===== src/rtl/hourglass_stream_sorter.sv =====
// rtl/hourglass_stream_sorter.sv - streaming stable insertion sorter
// Keys are inserted into a sorted buffer as they arrive, then drained with arrival indices.
module hourglass_stream_sorter #(
  parameter int NUMBER_OF_ELEMENTS = 24,
  parameter int KEY_WIDTH          = 8,
  parameter int OUTPUT_INDEX_WIDTH = 5
) (
  input  logic                          clk,
  input  logic                          rst_n,
  input  logic                          descending,
  input  logic [KEY_WIDTH-1:0]          axis_in_key,
  input  logic                          axis_in_valid,
  input  logic                          axis_in_last,
  output logic                          axis_in_ready,
  output logic [KEY_WIDTH-1:0]          axis_out_key,
  output logic [OUTPUT_INDEX_WIDTH-1:0] axis_out_index,
  output logic                          axis_out_valid,
  output logic                          axis_out_last,
  input  logic                          axis_out_ready,
  output logic                          busy
);
  localparam int CW = $clog2(NUMBER_OF_ELEMENTS + 1);

  typedef enum logic [1:0] {IDLE, FILL, DRAIN} state_t;

  state_t                        state;
  logic [CW-1:0]                 count;
  logic [CW-1:0]                 rd_ptr;
  logic                          mode_desc;
  logic [KEY_WIDTH-1:0]          key_buf  [NUMBER_OF_ELEMENTS];
  logic [OUTPUT_INDEX_WIDTH-1:0] idx_buf  [NUMBER_OF_ELEMENTS];
  logic [KEY_WIDTH-1:0]          key_next [NUMBER_OF_ELEMENTS];
  logic [OUTPUT_INDEX_WIDTH-1:0] idx_next [NUMBER_OF_ELEMENTS];
  logic [NUMBER_OF_ELEMENTS-1:0] keep;
  logic [OUTPUT_INDEX_WIDTH-1:0] idx_in;
  logic                          in_fire;
  logic                          out_fire;
  logic                          ins_desc;

  assign axis_in_ready  = (state != DRAIN);
  assign axis_out_valid = (state == DRAIN);
  assign busy           = (state != IDLE);
  assign in_fire        = axis_in_valid && axis_in_ready;
  assign out_fire       = axis_out_valid && axis_out_ready;
  assign ins_desc       = (state == IDLE) ? descending : mode_desc;
  assign idx_in         = OUTPUT_INDEX_WIDTH'(count);
  assign axis_out_last  = axis_out_valid && (rd_ptr == count - CW'(1));
  assign axis_out_key   = axis_out_valid ? key_buf[rd_ptr] : '0;
  assign axis_out_index = axis_out_valid ? idx_buf[rd_ptr] : '0;

  // Entries that stay in place form a prefix; ties stay ahead of the new key for stability.
  always_comb begin
    keep = '0;
    for (int i = 0; i < NUMBER_OF_ELEMENTS; i++) begin
      keep[i] = (CW'(i) < count) &&
                (ins_desc ? (key_buf[i] >= axis_in_key) : (key_buf[i] <= axis_in_key));
    end
    key_next[0] = keep[0] ? key_buf[0] : axis_in_key;
    idx_next[0] = keep[0] ? idx_buf[0] : idx_in;
    for (int i = 1; i < NUMBER_OF_ELEMENTS; i++) begin
      if (keep[i]) begin
        key_next[i] = key_buf[i];
        idx_next[i] = idx_buf[i];
      end else if (keep[i-1]) begin
        key_next[i] = axis_in_key;
        idx_next[i] = idx_in;
      end else begin
        key_next[i] = key_buf[i-1];
        idx_next[i] = idx_buf[i-1];
      end
    end
  end

  always_ff @(posedge clk) begin
    if (!rst_n) begin
      state     <= IDLE;
      count     <= '0;
      rd_ptr    <= '0;
      mode_desc <= 1'b0;
      for (int i = 0; i < NUMBER_OF_ELEMENTS; i++) begin
        key_buf[i] <= '0;
        idx_buf[i] <= '0;
      end
    end else begin
      if (in_fire) begin
        for (int i = 0; i < NUMBER_OF_ELEMENTS; i++) begin
          key_buf[i] <= key_next[i];
          idx_buf[i] <= idx_next[i];
        end
      end
      case (state)
        IDLE: begin
          if (in_fire) begin
            mode_desc <= descending;
            count     <= CW'(1);
            state     <= axis_in_last ? DRAIN : FILL;
          end
        end
        FILL: begin
          if (in_fire) begin
            count <= count + CW'(1);
            if (axis_in_last || (count + CW'(1) == CW'(NUMBER_OF_ELEMENTS)))
              state <= DRAIN;
          end
        end
        DRAIN: begin
          if (out_fire) begin
            if (axis_out_last) begin
              state  <= IDLE;
              count  <= '0;
              rd_ptr <= '0;
            end else begin
              rd_ptr <= rd_ptr + CW'(1);
            end
          end
        end
        default: state <= IDLE;
      endcase
    end
  end
endmodule


===== config.mk =====
export PLATFORM = ihp-sg13g2
export DESIGN_NAME = hourglass_stream_sorter
export DESIGN_NICKNAME = d
export VERILOG_FILES = /design/src/rtl/hourglass_stream_sorter.sv
export SDC_FILE = /design/constraint.sdc
export NUM_CORES = 1
export LEC_CHECK = 0
export BUFFER_PORTS_ARGS = -buffer_cell sg13g2_buf_2
export CORE_MARGIN = 18
export CORE_UTILIZATION = 45
export CTS_BUF_LIST = sg13g2_buf_4 sg13g2_buf_8
export DETAILED_ROUTE_END_ITERATION = 12
export GPL_TIMING_DRIVEN = 0
export PLACE_DENSITY = 0.73
export SKIP_LAST_GASP = 1
export SLEW_MARGIN = 10
export SYNTH_ARGS = -nofsm -noshare
export SYNTH_HDL_FRONTEND = slang
export SYNTH_SLANG_ARGS = --single-unit

===== constraint.sdc =====
create_clock -name clk -period 2.3 [get_ports clk]
set_input_delay 0.46 -clock clk [delete_from_list [all_inputs] [get_ports clk]]
set_output_delay 0.46 -clock clk [all_outputs]
set_load 0.01 [all_outputs]

# After elaboration in Yosys (flattened, before gate mapping)
# Memories as Yosys holds them, arrays and structs flattened. A register that Yosys moved wholly into a read port is not among the register bits.
# Index checks and enable logic that the tools add are counted.
# op_classes
magnitude_cmp	72
n_addsub	3
eq_ne	11
n_bitwise	48
reduce_logical	36
n_mux	190
# op_table
op	count
two-way mux 8 bit	72
two-way mux 5 bit	81
greater-or-equal comparator 8 bit	24
<= comparator 8 bit	24
bitwise OR 1 bit	48
< comparator 4 x 5 -> 1 bit, first input constant	8
< comparator 5 bit, first input constant	8
two-way mux 1 bit	29
logical AND 1 bit	27
< comparator 3 x 5 -> 1 bit, first input constant	4
one-hot mux 5 bit (3 select lines)	1
two-way mux 2 bit	6
adder 5 x 1 -> 5 bit, second input constant	2
< comparator 1 x 5 -> 1 bit, first input constant	2
< comparator 2 x 5 -> 1 bit, first input constant	2
AND reduction 5 bit	2
inequality test 2 bit, second input constant	4
one-hot mux 2 bit (3 select lines)	1
AND reduction 2 bit	3
== test 5 bit	1
== test 5 bit, second input constant	1
subtractor 5 x 1 -> 5 bit, second input constant	1
inequality test 2 x 1 -> 1 bit, second input constant	2
nonzero test 3 bit	1
other kinds (6)	6
# totals
out_inout_bits	17
n_memories	2
register_bits	13
ramBits	312
inputBits	14
wordCells	366
# mem_list
memory	depth	width	rd	rd_ports_with_merged_regs	wr	line_no	text
key_buf	24	8	25	1	24	30	logic [KEY_WIDTH-1:0] key_buf [NUMBER_OF_ELEMENTS];
idx_buf	24	5	24	1	24	31	logic [OUTPUT_INDEX_WIDTH-1:0] idx_buf [NUMBER_OF_ELEMENTS];

# Longest topological paths before layout
# Gate-level depths: netlist of the first run.
# depth
depth_word	7
ltp_mapped	14
ltp_nobuf	8

# Least setup slack after synthesis of the first run
# OpenSTA, ideal clock, no wires.
# synth_path
path_type	input-to-reg
start	input port axis_in_key[7]
end	memory idx_buf[8][0]
slack_ns	0.322
arrival_ns	1.851
required_time_ns	2.173
cell_stages	13
cell_sequence	buf_8 buf_16 xnor2_1 nand3_1 nor4_1 a221oi_1 mux2_1 buf_4 and2_1 buf_2 buf_4 mux2_1 o21ai_1
# synth_rtl
item	line_no	text
start: declaration	11	input logic [KEY_WIDTH-1:0] axis_in_key,
end: declaration	31	

==> results_dict.tcl, run 1 <==
set metrics [dict create \
    outcome "finished with violations" \
    violations "negative setup slack" \
    place_area_mm2 0.0545 \
    reg2reg_depth 10 \
    antenna_found_initial 0 \
    metal4_length_um 40000 \
    final_cell_mix "429 x buf_1, 330 x tiehi, 327 x dfrbpq_1, 282 x o21ai_1, 220 x mux2_1" \
    hold_viol 0 \
    postRouteAntennaNets 0 \
    design_area_mm2 0.0590 \
    min_period_ns 2.40 \
    peakVddDrop_mv 7.48 \
    core-area_mm2 0.109 \
    rows 87 \
    clk_latency_ns 0.36 \
    timing.hold.ws_ns 0.314 \
    pre_cts_slack_ns -1.87 \
    cpMaxStageDelayCell "buf_1" \
    rrSetupSlack_ns -0.03 \
    fillers 6062 \
    routed_wl_um 203000 \
    hpwl_um 162000 \
    clockRootBuffer "buf_8" \
    port_buffers 21 \
    dieArea_mm2 0.136 \
    path_cells "buf_1, buf_1, buf_1, buf_1, buf_1, buf_1, buf_1, nand3b_1, o21ai_1" \
    gp_congestion 0.691 \
    io_pins 31 \
    path_clk_slew_ns 0.03 \
    use_metal4_pct 7.42 \
    dp.cells 3960 \
    grt.total_usage_pct 18.7 \
    die_w_um 369 \
    final_layout_size_suffix_gt1_share_pct 14.6 \
    regArea_mm2 0.0162 \
    arrival_ns 2.61 \
    use_metal3_pct 29.7 \
    worstPathMaxFanout 8 \
    drt_iter0_drc 4643 \
    final_util_pct 53.9 \
    synthXorXnorAreaFrac_pct 3.17 \
    setup-violations-final 81 \
    drt-wirelength-per-cell_um 49.6 \
    syn-cell-area_mm2 0.0500 \
    hold_depth 2 \
    initial_core_util_pct 45.7 \
    worst_slack_ns -0.104 \
    criticalPathCategory "in2reg" \
    powerDensity_mw_per_mm2 241 \
    grt_pass1_vias 27898 \
    yosys.area_share.simple_pct 22.5 \
    cts_tree "done" \
    hold_path_class "reg2reg" \
    instances_no_fill 4092 \
    grt-ovfl-total 0 \
    synth_cell_types 39 \
    ys_seq_area_share_pct 32.4 \
    multi_input_area_mm2 0.0279 \
    max_freq_mhz 416 \
    drt-metal2-wl_um 67800 \
    n_tap_cell 0 \
    tightest_slew_ns 0.602 \
    slew_headroom_pct 76.0 \
    report.power.total_mw 14.2 \
    dr.pass1.iters 6 \
    yosys-mux-area-fraction_pct 15.1 \
    slowest_delay_ns 0.40 \
    clock_path_buffers 3 \
    fin_worst_skew_ns 0.0340 \
    drc 0 \
    ys_seq_elements 330 \
    synth_comb_area_leader "simple AND/OR/NAND/NOR gates" \
    cts_sinks 330 \
    numCtsBuffers 51 \
    antenna_cells 0 \
    synth_ff_type "dfrbpq_1" \
    viasPerCell 7.64 \
    nets 4098 \
    area.growth.synth_to_final_pct 18.1 \
    vias 31251 \
    total_leakage_power_nw 3510 \
    slew_violations 0 \
    final_common_cell "buf_1" \
    postSynthCellCount 3343 \
    die_y_um 369 \
    cts_max_level 3 \
    syn_avg_cell_area_um2 14.9 \
    wl_metal3_um 84900 \
    metal2_usage_pct 37.0 \
    ctsHoldBuffers 0 \
    min_period_over_period_pct 105 \
    synth_compound_area_share_pct 14.5 \
    required_ns 2.50 \
    ys_warn_count 17 \
    rsz0062_at_grt "true" \
    start_kind "primary input" \
    drv_fanout 0 \
    timing.setup.tns_ns -2.42 \
    max_cap_viol_count 0 \
    busiest_layer "Metal2" \
    grt_max_degree 9 \
    worst_setup_path_end_kind "flip-flop" \
    crit_top_cell "buf_1" \
    grt_pass1_wl_um 269000 \
]
==> Yosys cell counts, types with 45 or more instances <==
cell type  count  area (µm²)
dfrbpq_1     330       16200
buf_1        288        2090
o21ai_1      282        2560
mux2_1       226        4100
nand3_1      201        1820
a21oi_1      181        1640
nand2_1      172        1250
nor2_1       165        1200
nand2b_1     163        1480
inv_1        145         789
a21o_1       119        1510
buf_2        117        1060
nor2b_1       97         880
nor3_1        93         844
mux4_1        90        3430
a221oi_1      75        1090
and2_1        75         680
nand4_1       71         773
nand3b_1      69         876
buf_4         67         973
xnor2_1       64         929
nor4_1        46         501
buf_8         45        1060
xor2_1        45         653
==> power breakdown <==
| part | internal (mW) | total, mW | switching (mW) |
|---|---|---|---|
| sequential | 7.91 | 7.95 | 0.0464 |
| combinational | 1.09 | 2.76 | 1.67 |
| clock | 1.86 | 3.51 | 1.64 |
==> metal layers <==
metal	part of all wire, %	vias to the layer above
Metal1	-	13104
Metal2	33	14250
Metal3	42	3281
Metal4	20	616
Metal5	4.9	-
==> flip-flops by register name (all words and copies together), names as in the netlist, named ones only <==
signal,count
rd_ptr,5
state,2
key_buf,192
idx_buf,120
count,5
mode_desc,1
==> kinds of logic after synthesis <==
kind of cell              Yosys count
other                               1
and+or+nand+nor                  1220
DFF                               330
AOI/OAI and AO/OA                 696
buffers and inverters             671
xor gates and xnor gates          109
muxes                             316
==> worst max-delay path, delay by kind of cell <==
family / cells / cell delay [ns]
AO/OA/AOI/OAI: 1 / 0.07
buffers and inverters: 7 / 1.88
AND/OR/NAND/NOR: 1 / 0.18
==> path summary, 6_finish.rpt <==
path | start | to
worst max-delay path | rst_n | idx_buf[14][4]
worst min-delay path | idx_buf[1][0] | idx_buf[1][0]
worst max register to register | count[4] | key_buf[9][6]
worst min register to register | idx_buf[1][0] | idx_buf[1][0]
==> final cells by class <==
class                      count  share of cell area [%]
buffer                       513                    9.94
clock buffer                  58                    2.32
clock inverter                 3                  0.0277
inverter                     150                    1.43
multi-input combinational   2341                    47.3
sequential                   330                    27.4
tie                          330                    4.06
timing repair buffer         367                    7.57
==> timing repair <==
action,CTS,global route
cloned,0,0
pin swaps,28,57
gates resized for setup,343,156
setup endpoints to repair,326,253
setup buffers,33,46
Note: power is estimated with default switching activity, not from simulation.
==> inputs of run 2 (changes only) <==
--- a/config.mk
+++ b/config.mk
@@ -5,13 +5,14 @@
 export SDC_FILE = /design/constraint.sdc
 export NUM_CORES = 1
 export LEC_CHECK = 0
+export ABC_AREA = 1
 export BUFFER_PORTS_ARGS = -buffer_cell sg13g2_buf_2
 export CORE_MARGIN = 18
 export CORE_UTILIZATION = 45
 export CTS_BUF_LIST = sg13g2_buf_4 sg13g2_buf_8
 export DETAILED_ROUTE_END_ITERATION = 12
 export GPL_TIMING_DRIVEN = 0
-export PLACE_DENSITY = 0.73
+export PLACE_DENSITY = 0.75
 export SKIP_LAST_GASP = 1
 export SLEW_MARGIN = 10
 export SYNTH_ARGS = -nofsm -noshare
==> constraint.sdc (replaced) <==
create_clock -name clk -period 2.1 [get_ports clk]
set_input_delay 0.42 -clock clk [delete_from_list [all_inputs] [get_ports clk]]
set_output_delay 0.42 -clock clk [all_outputs]
set_load 0.01 [all_outputs]
==> run 2 against run 1 <==
  * Combinational power rose by 150%
  * Clock skew is 0.0037 ns lower
  * Highest routed layer unchanged
  * Worst hold slack worse by 0.030 ns
  * Area after synthesis fell by 5.9%
  * Die area down 5.3%
  * Sequential power is 25% higher
  * Largest cell class unchanged
  * Clock-buffer cell count down 1
  * Final area down 3.6%
  * Wire length shrank 5.5%
  * Power grew 45%
  * Critical path type is now reg2out
  * Via count rose by 4.9%
  * The run still ends with negative setup slack unresolved
==> results_dict.tcl, run 2 <==
set metrics [dict create \
    synth_largest_area_cell "dfrbpq_1" \
    ys_warn_count 17 \
    drc 0 \
    multi_input_area_mm2 0.0250 \
    peakVddDrop_mv 11.5 \
    ys_seq_elements 330 \
    max_cap_viol_count 0 \
    setup-violations-final 52 \
    arrival_ns 1.96 \
    ys_seq_area_share_pct 34.4 \
    worstPathMaxFanout 8 \
    die_w_um 359 \
    max_freq_mhz 420 \
    cts_sinks 330 \
    cts_max_level 3 \
    worst_setup_path_end_kind "output pin" \
    min_period_ns 2.38 \
    rsz0062_at_grt "true" \
    final_cell_mix "1140 x nand2_1, 468 x nand3_1, 333 x o21ai_1, 330 x tiehi, 326 x dfrbpq_1" \
    rows 85 \
    viasPerCell 7.10 \
    io_pins 31 \
    drt_iter0_drc 4760 \
    port_buffers 22 \
    wl_metal3_um 79600 \
    worst_slack_ns -0.279 \
    drt-wirelength-per-cell_um 41.5 \
    postRouteAntennaNets 0 \
    outcome "finished with violations" \
    antenna_found_initial 1 \
    grt.total_usage_pct 18.5 \
    postSynthCellCount 3881 \
    grt-ovfl-total 0 \
    reg_top3 "key_buf: 192 flops, idx_buf: 120 flops" \
    drv_fanout 0 \
    grt_max_degree 9 \
    synth_ff_type "dfrbpq_1" \
    yosys.area_share.simple_pct 36.3 \
    synth_cell_types 38 \
    metal4_length_um 38000 \
    drt-metal2-wl_um 63900 \
    area.growth.synth_to_final_pct 21.0 \
    n_tap_cell 0 \
    clock_path_buffers 3 \
    fillers 5986 \
    largest_reg_flops 192 \
    vias 32795 \
    yosysMostFrequentCell "nand2_1" \
    fin_worst_skew_ns 0.0303 \
    clk_latency_ns 0.36 \
    regArea_mm2 0.0162 \
    max_flop_register "key_buf" \
    synthTopCellsByArea "dfrbpq_1 34%, nand2_1 18%, nand3_1 9.0%" \
    timing.hold.ws_ns 0.284 \
    dr.pass1.iters 5 \
    start_kind "flip-flop" \
    clockRootBuffer "buf_8" \
    criticalPathCategory "reg2out" \
    dieArea_mm2 0.129 \
    synth_comb_area_leader "simple AND/OR/NAND/NOR gates" \
    powerDensity_mw_per_mm2 362 \
    hold_path_class "reg2reg" \
    syn_avg_cell_area_um2 12.1 \
    violations "negative setup slack" \
    min_period_over_period_pct 113 \
    gp_congestion 0.714 \
    numCtsBuffers 51 \
    design_area_mm2 0.0569 \
    die_y_um 359 \
    pre_cts_slack_ns -1.89 \
    syn-cell-area_mm2 0.0470 \
    final_util_pct 54.9 \
    routed_wl_um 192000 \
    slew_violations 0 \
    r2r-start "state[0]" \
    hpwl_um 150000 \
    timing.setup.tns_ns -3.78 \
    slew_headroom_pct 75.5 \
    core-area_mm2 0.104 \
    cts_tree "done" \
    final_layout_size_suffix_gt1_share_pct 16.4 \
    synth_compound_area_share_pct 15.5 \
    yosys-mux-area-fraction_pct 0.0386 \
    place_area_mm2 0.0515 \
    hold_start "idx_buf[21][1]" \
    yosysTopAreaCellShare_pct 34.4 \
    initial_core_util_pct 45.4 \
    tightest_slew_ns 0.614 \
    grt_pass1_wl_um 253000 \
    hold_viol 0 \
    total_leakage_power_nw 3260 \
    antenna_cells 0 \
    synthXorXnorAreaFrac_pct 0.278 \
    path_clk_slew_ns 0.03 \
    grt_pass1_vias 28508 \
    final_common_cell "nand2_1" \
    nets 4628 \
    synth_common_cells "1160 x nand2_1, 468 x nand3_1, 333 x o21ai_1" \
    required_ns 1.68 \
]
==> run 2: logic make-up (layout without fill, tap and decap cells) <==
family          Yosys count  in the layout
simple gates           2122           2122
xor+xnor                  9              9
mux                       1              1
compound gates          769            769
other cells               1            330
flops                   330            330
buf+inv                 649           1061
==> run 2: final timing paths <==
path | endpoint | cells past startpoint | slack, ns
setup / recovery | axis_out_key[1] | 11 | -0.28
hold / removal | idx_buf[21][1] | 2 | 0.28
setup reg to reg | key_buf[11][0] | 19 | 0.02
hold reg to reg | idx_buf[21][1] | 2 | 0.28
==> run 2: power breakdown <==
part	total (mW)	switching [mW]	internal (mW)
registers	9.91	0.483	9.43
logic	6.85	4.44	2.41
clock network	3.84	1.84	2.01
==> run 2: area by class of cell <==
type,count,area share (%)
buffer,321,8.89
clock buffer,57,2.36
clock inverter,4,0.0447
inverter,317,3.37
multi-input combinational,2901,43.9
sequential,330,28.4
tie,330,4.21
timing repair buffer,362,8.74
==> run 2: worst max-delay path: stages, from the launching register on <==
cell      delay [ns]
dfrbpq_2        0.24
buf_8           0.11
inv_4           0.04
buf_2           0.12
buf_8           0.11
a21oi_2         0.06
o21ai_1         0.12
nand3_1         0.14
nand3_1         0.21
a21o_1          0.20
a21oi_2         0.14
buf_2           0.13
==> run 2: per-stage QoR <==
step | cells | total power, mW
after floorplan | 4210 | 13.5
after global placement | 4232 | 15.4
after detailed placement | 4496 | 15.9
after CTS | 4570 | 19.9
after global routing | 4622 | 21.1
final | 4622 | 20.6
==> run 2: repair_timing <==
item	CTS	global route
setup buffers	21	55
hold buffers	0	0
gates resized for setup	466	197
setup endpoints to repair	339	252
pin swaps	70	116
==> run 2: metal layers <==
| layer | vias to the layer above | track usage (%) | share of wire, % |
|---|---|---|---|
| Metal1 | 14066 | - | - |
| Metal2 | 14319 | 35.9 | 33 |
| Metal3 | 3547 | 29.7 | 42 |
| Metal4 | 863 | 7.45 | 20 |
| Metal5 | - | 2.15 | 5.4 |
==> inputs of run 3 (changes only) <==
--- a/config.mk
+++ b/config.mk
@@ -8,11 +8,11 @@
 export ABC_AREA = 1
 export BUFFER_PORTS_ARGS = -buffer_cell sg13g2_buf_2
 export CORE_MARGIN = 18
-export CORE_UTILIZATION = 45
+export CORE_UTILIZATION = 40
 export CTS_BUF_LIST = sg13g2_buf_4 sg13g2_buf_8
 export DETAILED_ROUTE_END_ITERATION = 12
 export GPL_TIMING_DRIVEN = 0
-export PLACE_DENSITY = 0.75
+export PLACE_DENSITY = 0.69
 export SKIP_LAST_GASP = 1
 export SLEW_MARGIN = 10
 export SYNTH_ARGS = -nofsm -noshare
==> run 3 against run 2 <==
  * The flow still finishes with violations (negative setup slack)
  * Final area rose by 0.16%
  * Maximum frequency rose by 0.98%
  * Largest power group unchanged
  * Critical path depth down 1
  * First-iteration DRC count fell by 14%
  * Non-clock buffer count grew 22
  * Worst setup slack improved by 0.023 ns
  * Via count down 1.7%
==> results_dict.tcl, run 3 (same netlist as run 2, synthesis figures left out) <==
set metrics [dict create \
    final_cell_mix "1138 x nand2_1, 468 x nand3_1, 333 x o21ai_1, 330 x tiehi, 325 x dfrbpq_1" \
    worst_slack_ns -0.256 \
    initial_core_util_pct 40.4 \
    gp_congestion 0.679 \
    core-area_mm2 0.116 \
    report.power.total_mw 20.7 \
    die_w_um 379 \
    die_y_um 379 \
    start_kind "flip-flop" \
    required_ns 1.68 \
    hpwl_um 153000 \
    dieArea_mm2 0.143 \
    violations "negative setup slack" \
    setup-violations-final 20 \
    criticalPathCategory "reg2out" \
    max_flop_register "key_buf" \
    rows 90 \
    peakVddDrop_mv 25.5 \
    final_common_cell "nand2_1" \
    drt_iter0_drc 4094 \
    viasPerCell 6.94 \
    cts_sinks 330 \
    hold_viol 0 \
    rrSetupSlack_ns 0.01 \
    drt-wirelength-per-cell_um 42.0 \
    rsz0062_at_grt "true" \
    grt.total_usage_pct 17.0 \
    grt_pass1_wl_um 257000 \
    total_leakage_power_nw 4030 \
    routed_wl_um 195000 \
    max_freq_mhz 424 \
    vias 32247 \
    grt_pass1_vias 28454 \
    reg_top3 "key_buf: 192 flops, idx_buf: 120 flops" \
    numCtsBuffers 51 \
    io_pins 31 \
    grt_max_degree 9 \
    timing.setup.tns_ns -2.67 \
    grt-ovfl-total 0 \
    outcome "finished with violations" \
    arrival_ns 1.94 \
    ctsHoldBuffers 0 \
    slew_violations 0 \
    nets 4650 \
    cts_tree "done" \
    largest_reg_flops 192 \
    n_tap_cell 0 \
    tightest_slew_ns 0.626 \
    metal4_length_um 36500 \
    min_period_ns 2.36 \
    cts_max_level 3 \
    drv_fanout 0 \
    worst_setup_path_end_kind "output pin" \
    min_period_over_period_pct 112 \
    final_layout_size_suffix_gt1_share_pct 15.9 \
    area.growth.synth_to_final_pct 21.2 \
    drt-metal2-wl_um 65700 \
    hold_path_class "reg2reg" \
    worstPathMaxFanout 7 \
    dr.pass1.iters 5 \
    port_buffers 22 \
    clockRootBuffer "buf_8" \
    fin_worst_skew_ns 0.0216 \
    pre_cts_slack_ns -2.05 \
    clk_latency_ns 0.36 \
    slew_headroom_pct 75.1 \
    antenna_found_initial 0 \
    antenna_cells 0 \
    postRouteAntennaNets 0 \
    drc 0 \
    clock_path_buffers 3 \
    wl_metal3_um 82200 \
    path_clk_slew_ns 0.03 \
    powerDensity_mw_per_mm2 363 \
    max_cap_viol_count 0 \
]
run 3: cell types whose count changed in the layout (fill, tap and decap cells not counted), sizes merged:
cell | before | now
buf | 740 | 762
run 3: critical path, cell delays in order, from the launching register on:
cell and delay [ns]:
dfrbpq_2 0.26, buf_8 0.12, buf_16 0.08, buf_16 0.07
buf_16 0.07, o21ai_1 0.20, nand3_1 0.27, nand3_1 0.15
a21o_1 0.15, a21oi_2 0.11, buf_2 0.12
run 3: layer usage:
metal / vias to the layer above / GRT usage [%] / part of all wire, %
Metal5: - / 2.06 / 5.4
Metal4: 698 / 6.55 / 19
Metal3: 3290 / 27.5 / 42
Metal2: 14148 / 32.9 / 34
Metal1: 14111 / - / -
run 3: report_power, final:
| group | internal, mW | switching [mW] | total, mW |
|---|---|---|---|
| clock network | 2.00 | 1.83 | 3.84 |
| logic | 2.43 | 4.46 | 6.89 |
| registers | 9.43 | 0.493 | 9.92 |
run 3: final timing paths:
path / start / endpoint / cells after the start
worst max-delay path: flip-flop / axis_out_key[2] / 10
worst min-delay path: idx_buf[20][2] / idx_buf[20][2] / 2
worst max register to register: count[2] / idx_buf[22][1] / 13
worst min register to register: idx_buf[20][2] / idx_buf[20][2] / 2
run 3: final cells by class:
type,count,area (µm²)
clock buffer,57,1340
buffer,324,5020
tie,330,2400
clock inverter,4,25.4
multi-input combinational,2901,24900
inverter,317,1920
fill,7123,59500
timing repair buffer,381,5180
sequential,330,16200
run 3: repair_timing:
item                       CTS  global route
pin swaps                   71            99
setup buffers               31            64
setup endpoints to repair  341           241
resized for setup          463           168
run 3: metrics by stage:
stage / utilization [%] / std cells / hold WS [ns] / cell area, µm²
4_1_cts: 47.6 / 4583 / 0.289 / 55400
6_report: 48.9 / 4644 / 0.284 / 57000
2_1_floorplan: - / 4210 / 0.264 / 49400
3_3_place_gp: 42.6 / 4232 / 0.276 / 49600
5_1_grt: 48.9 / 4644 / 0.284 / 57000
3_5_place_dp: 44.2 / 4496 / 0.279 / 51500
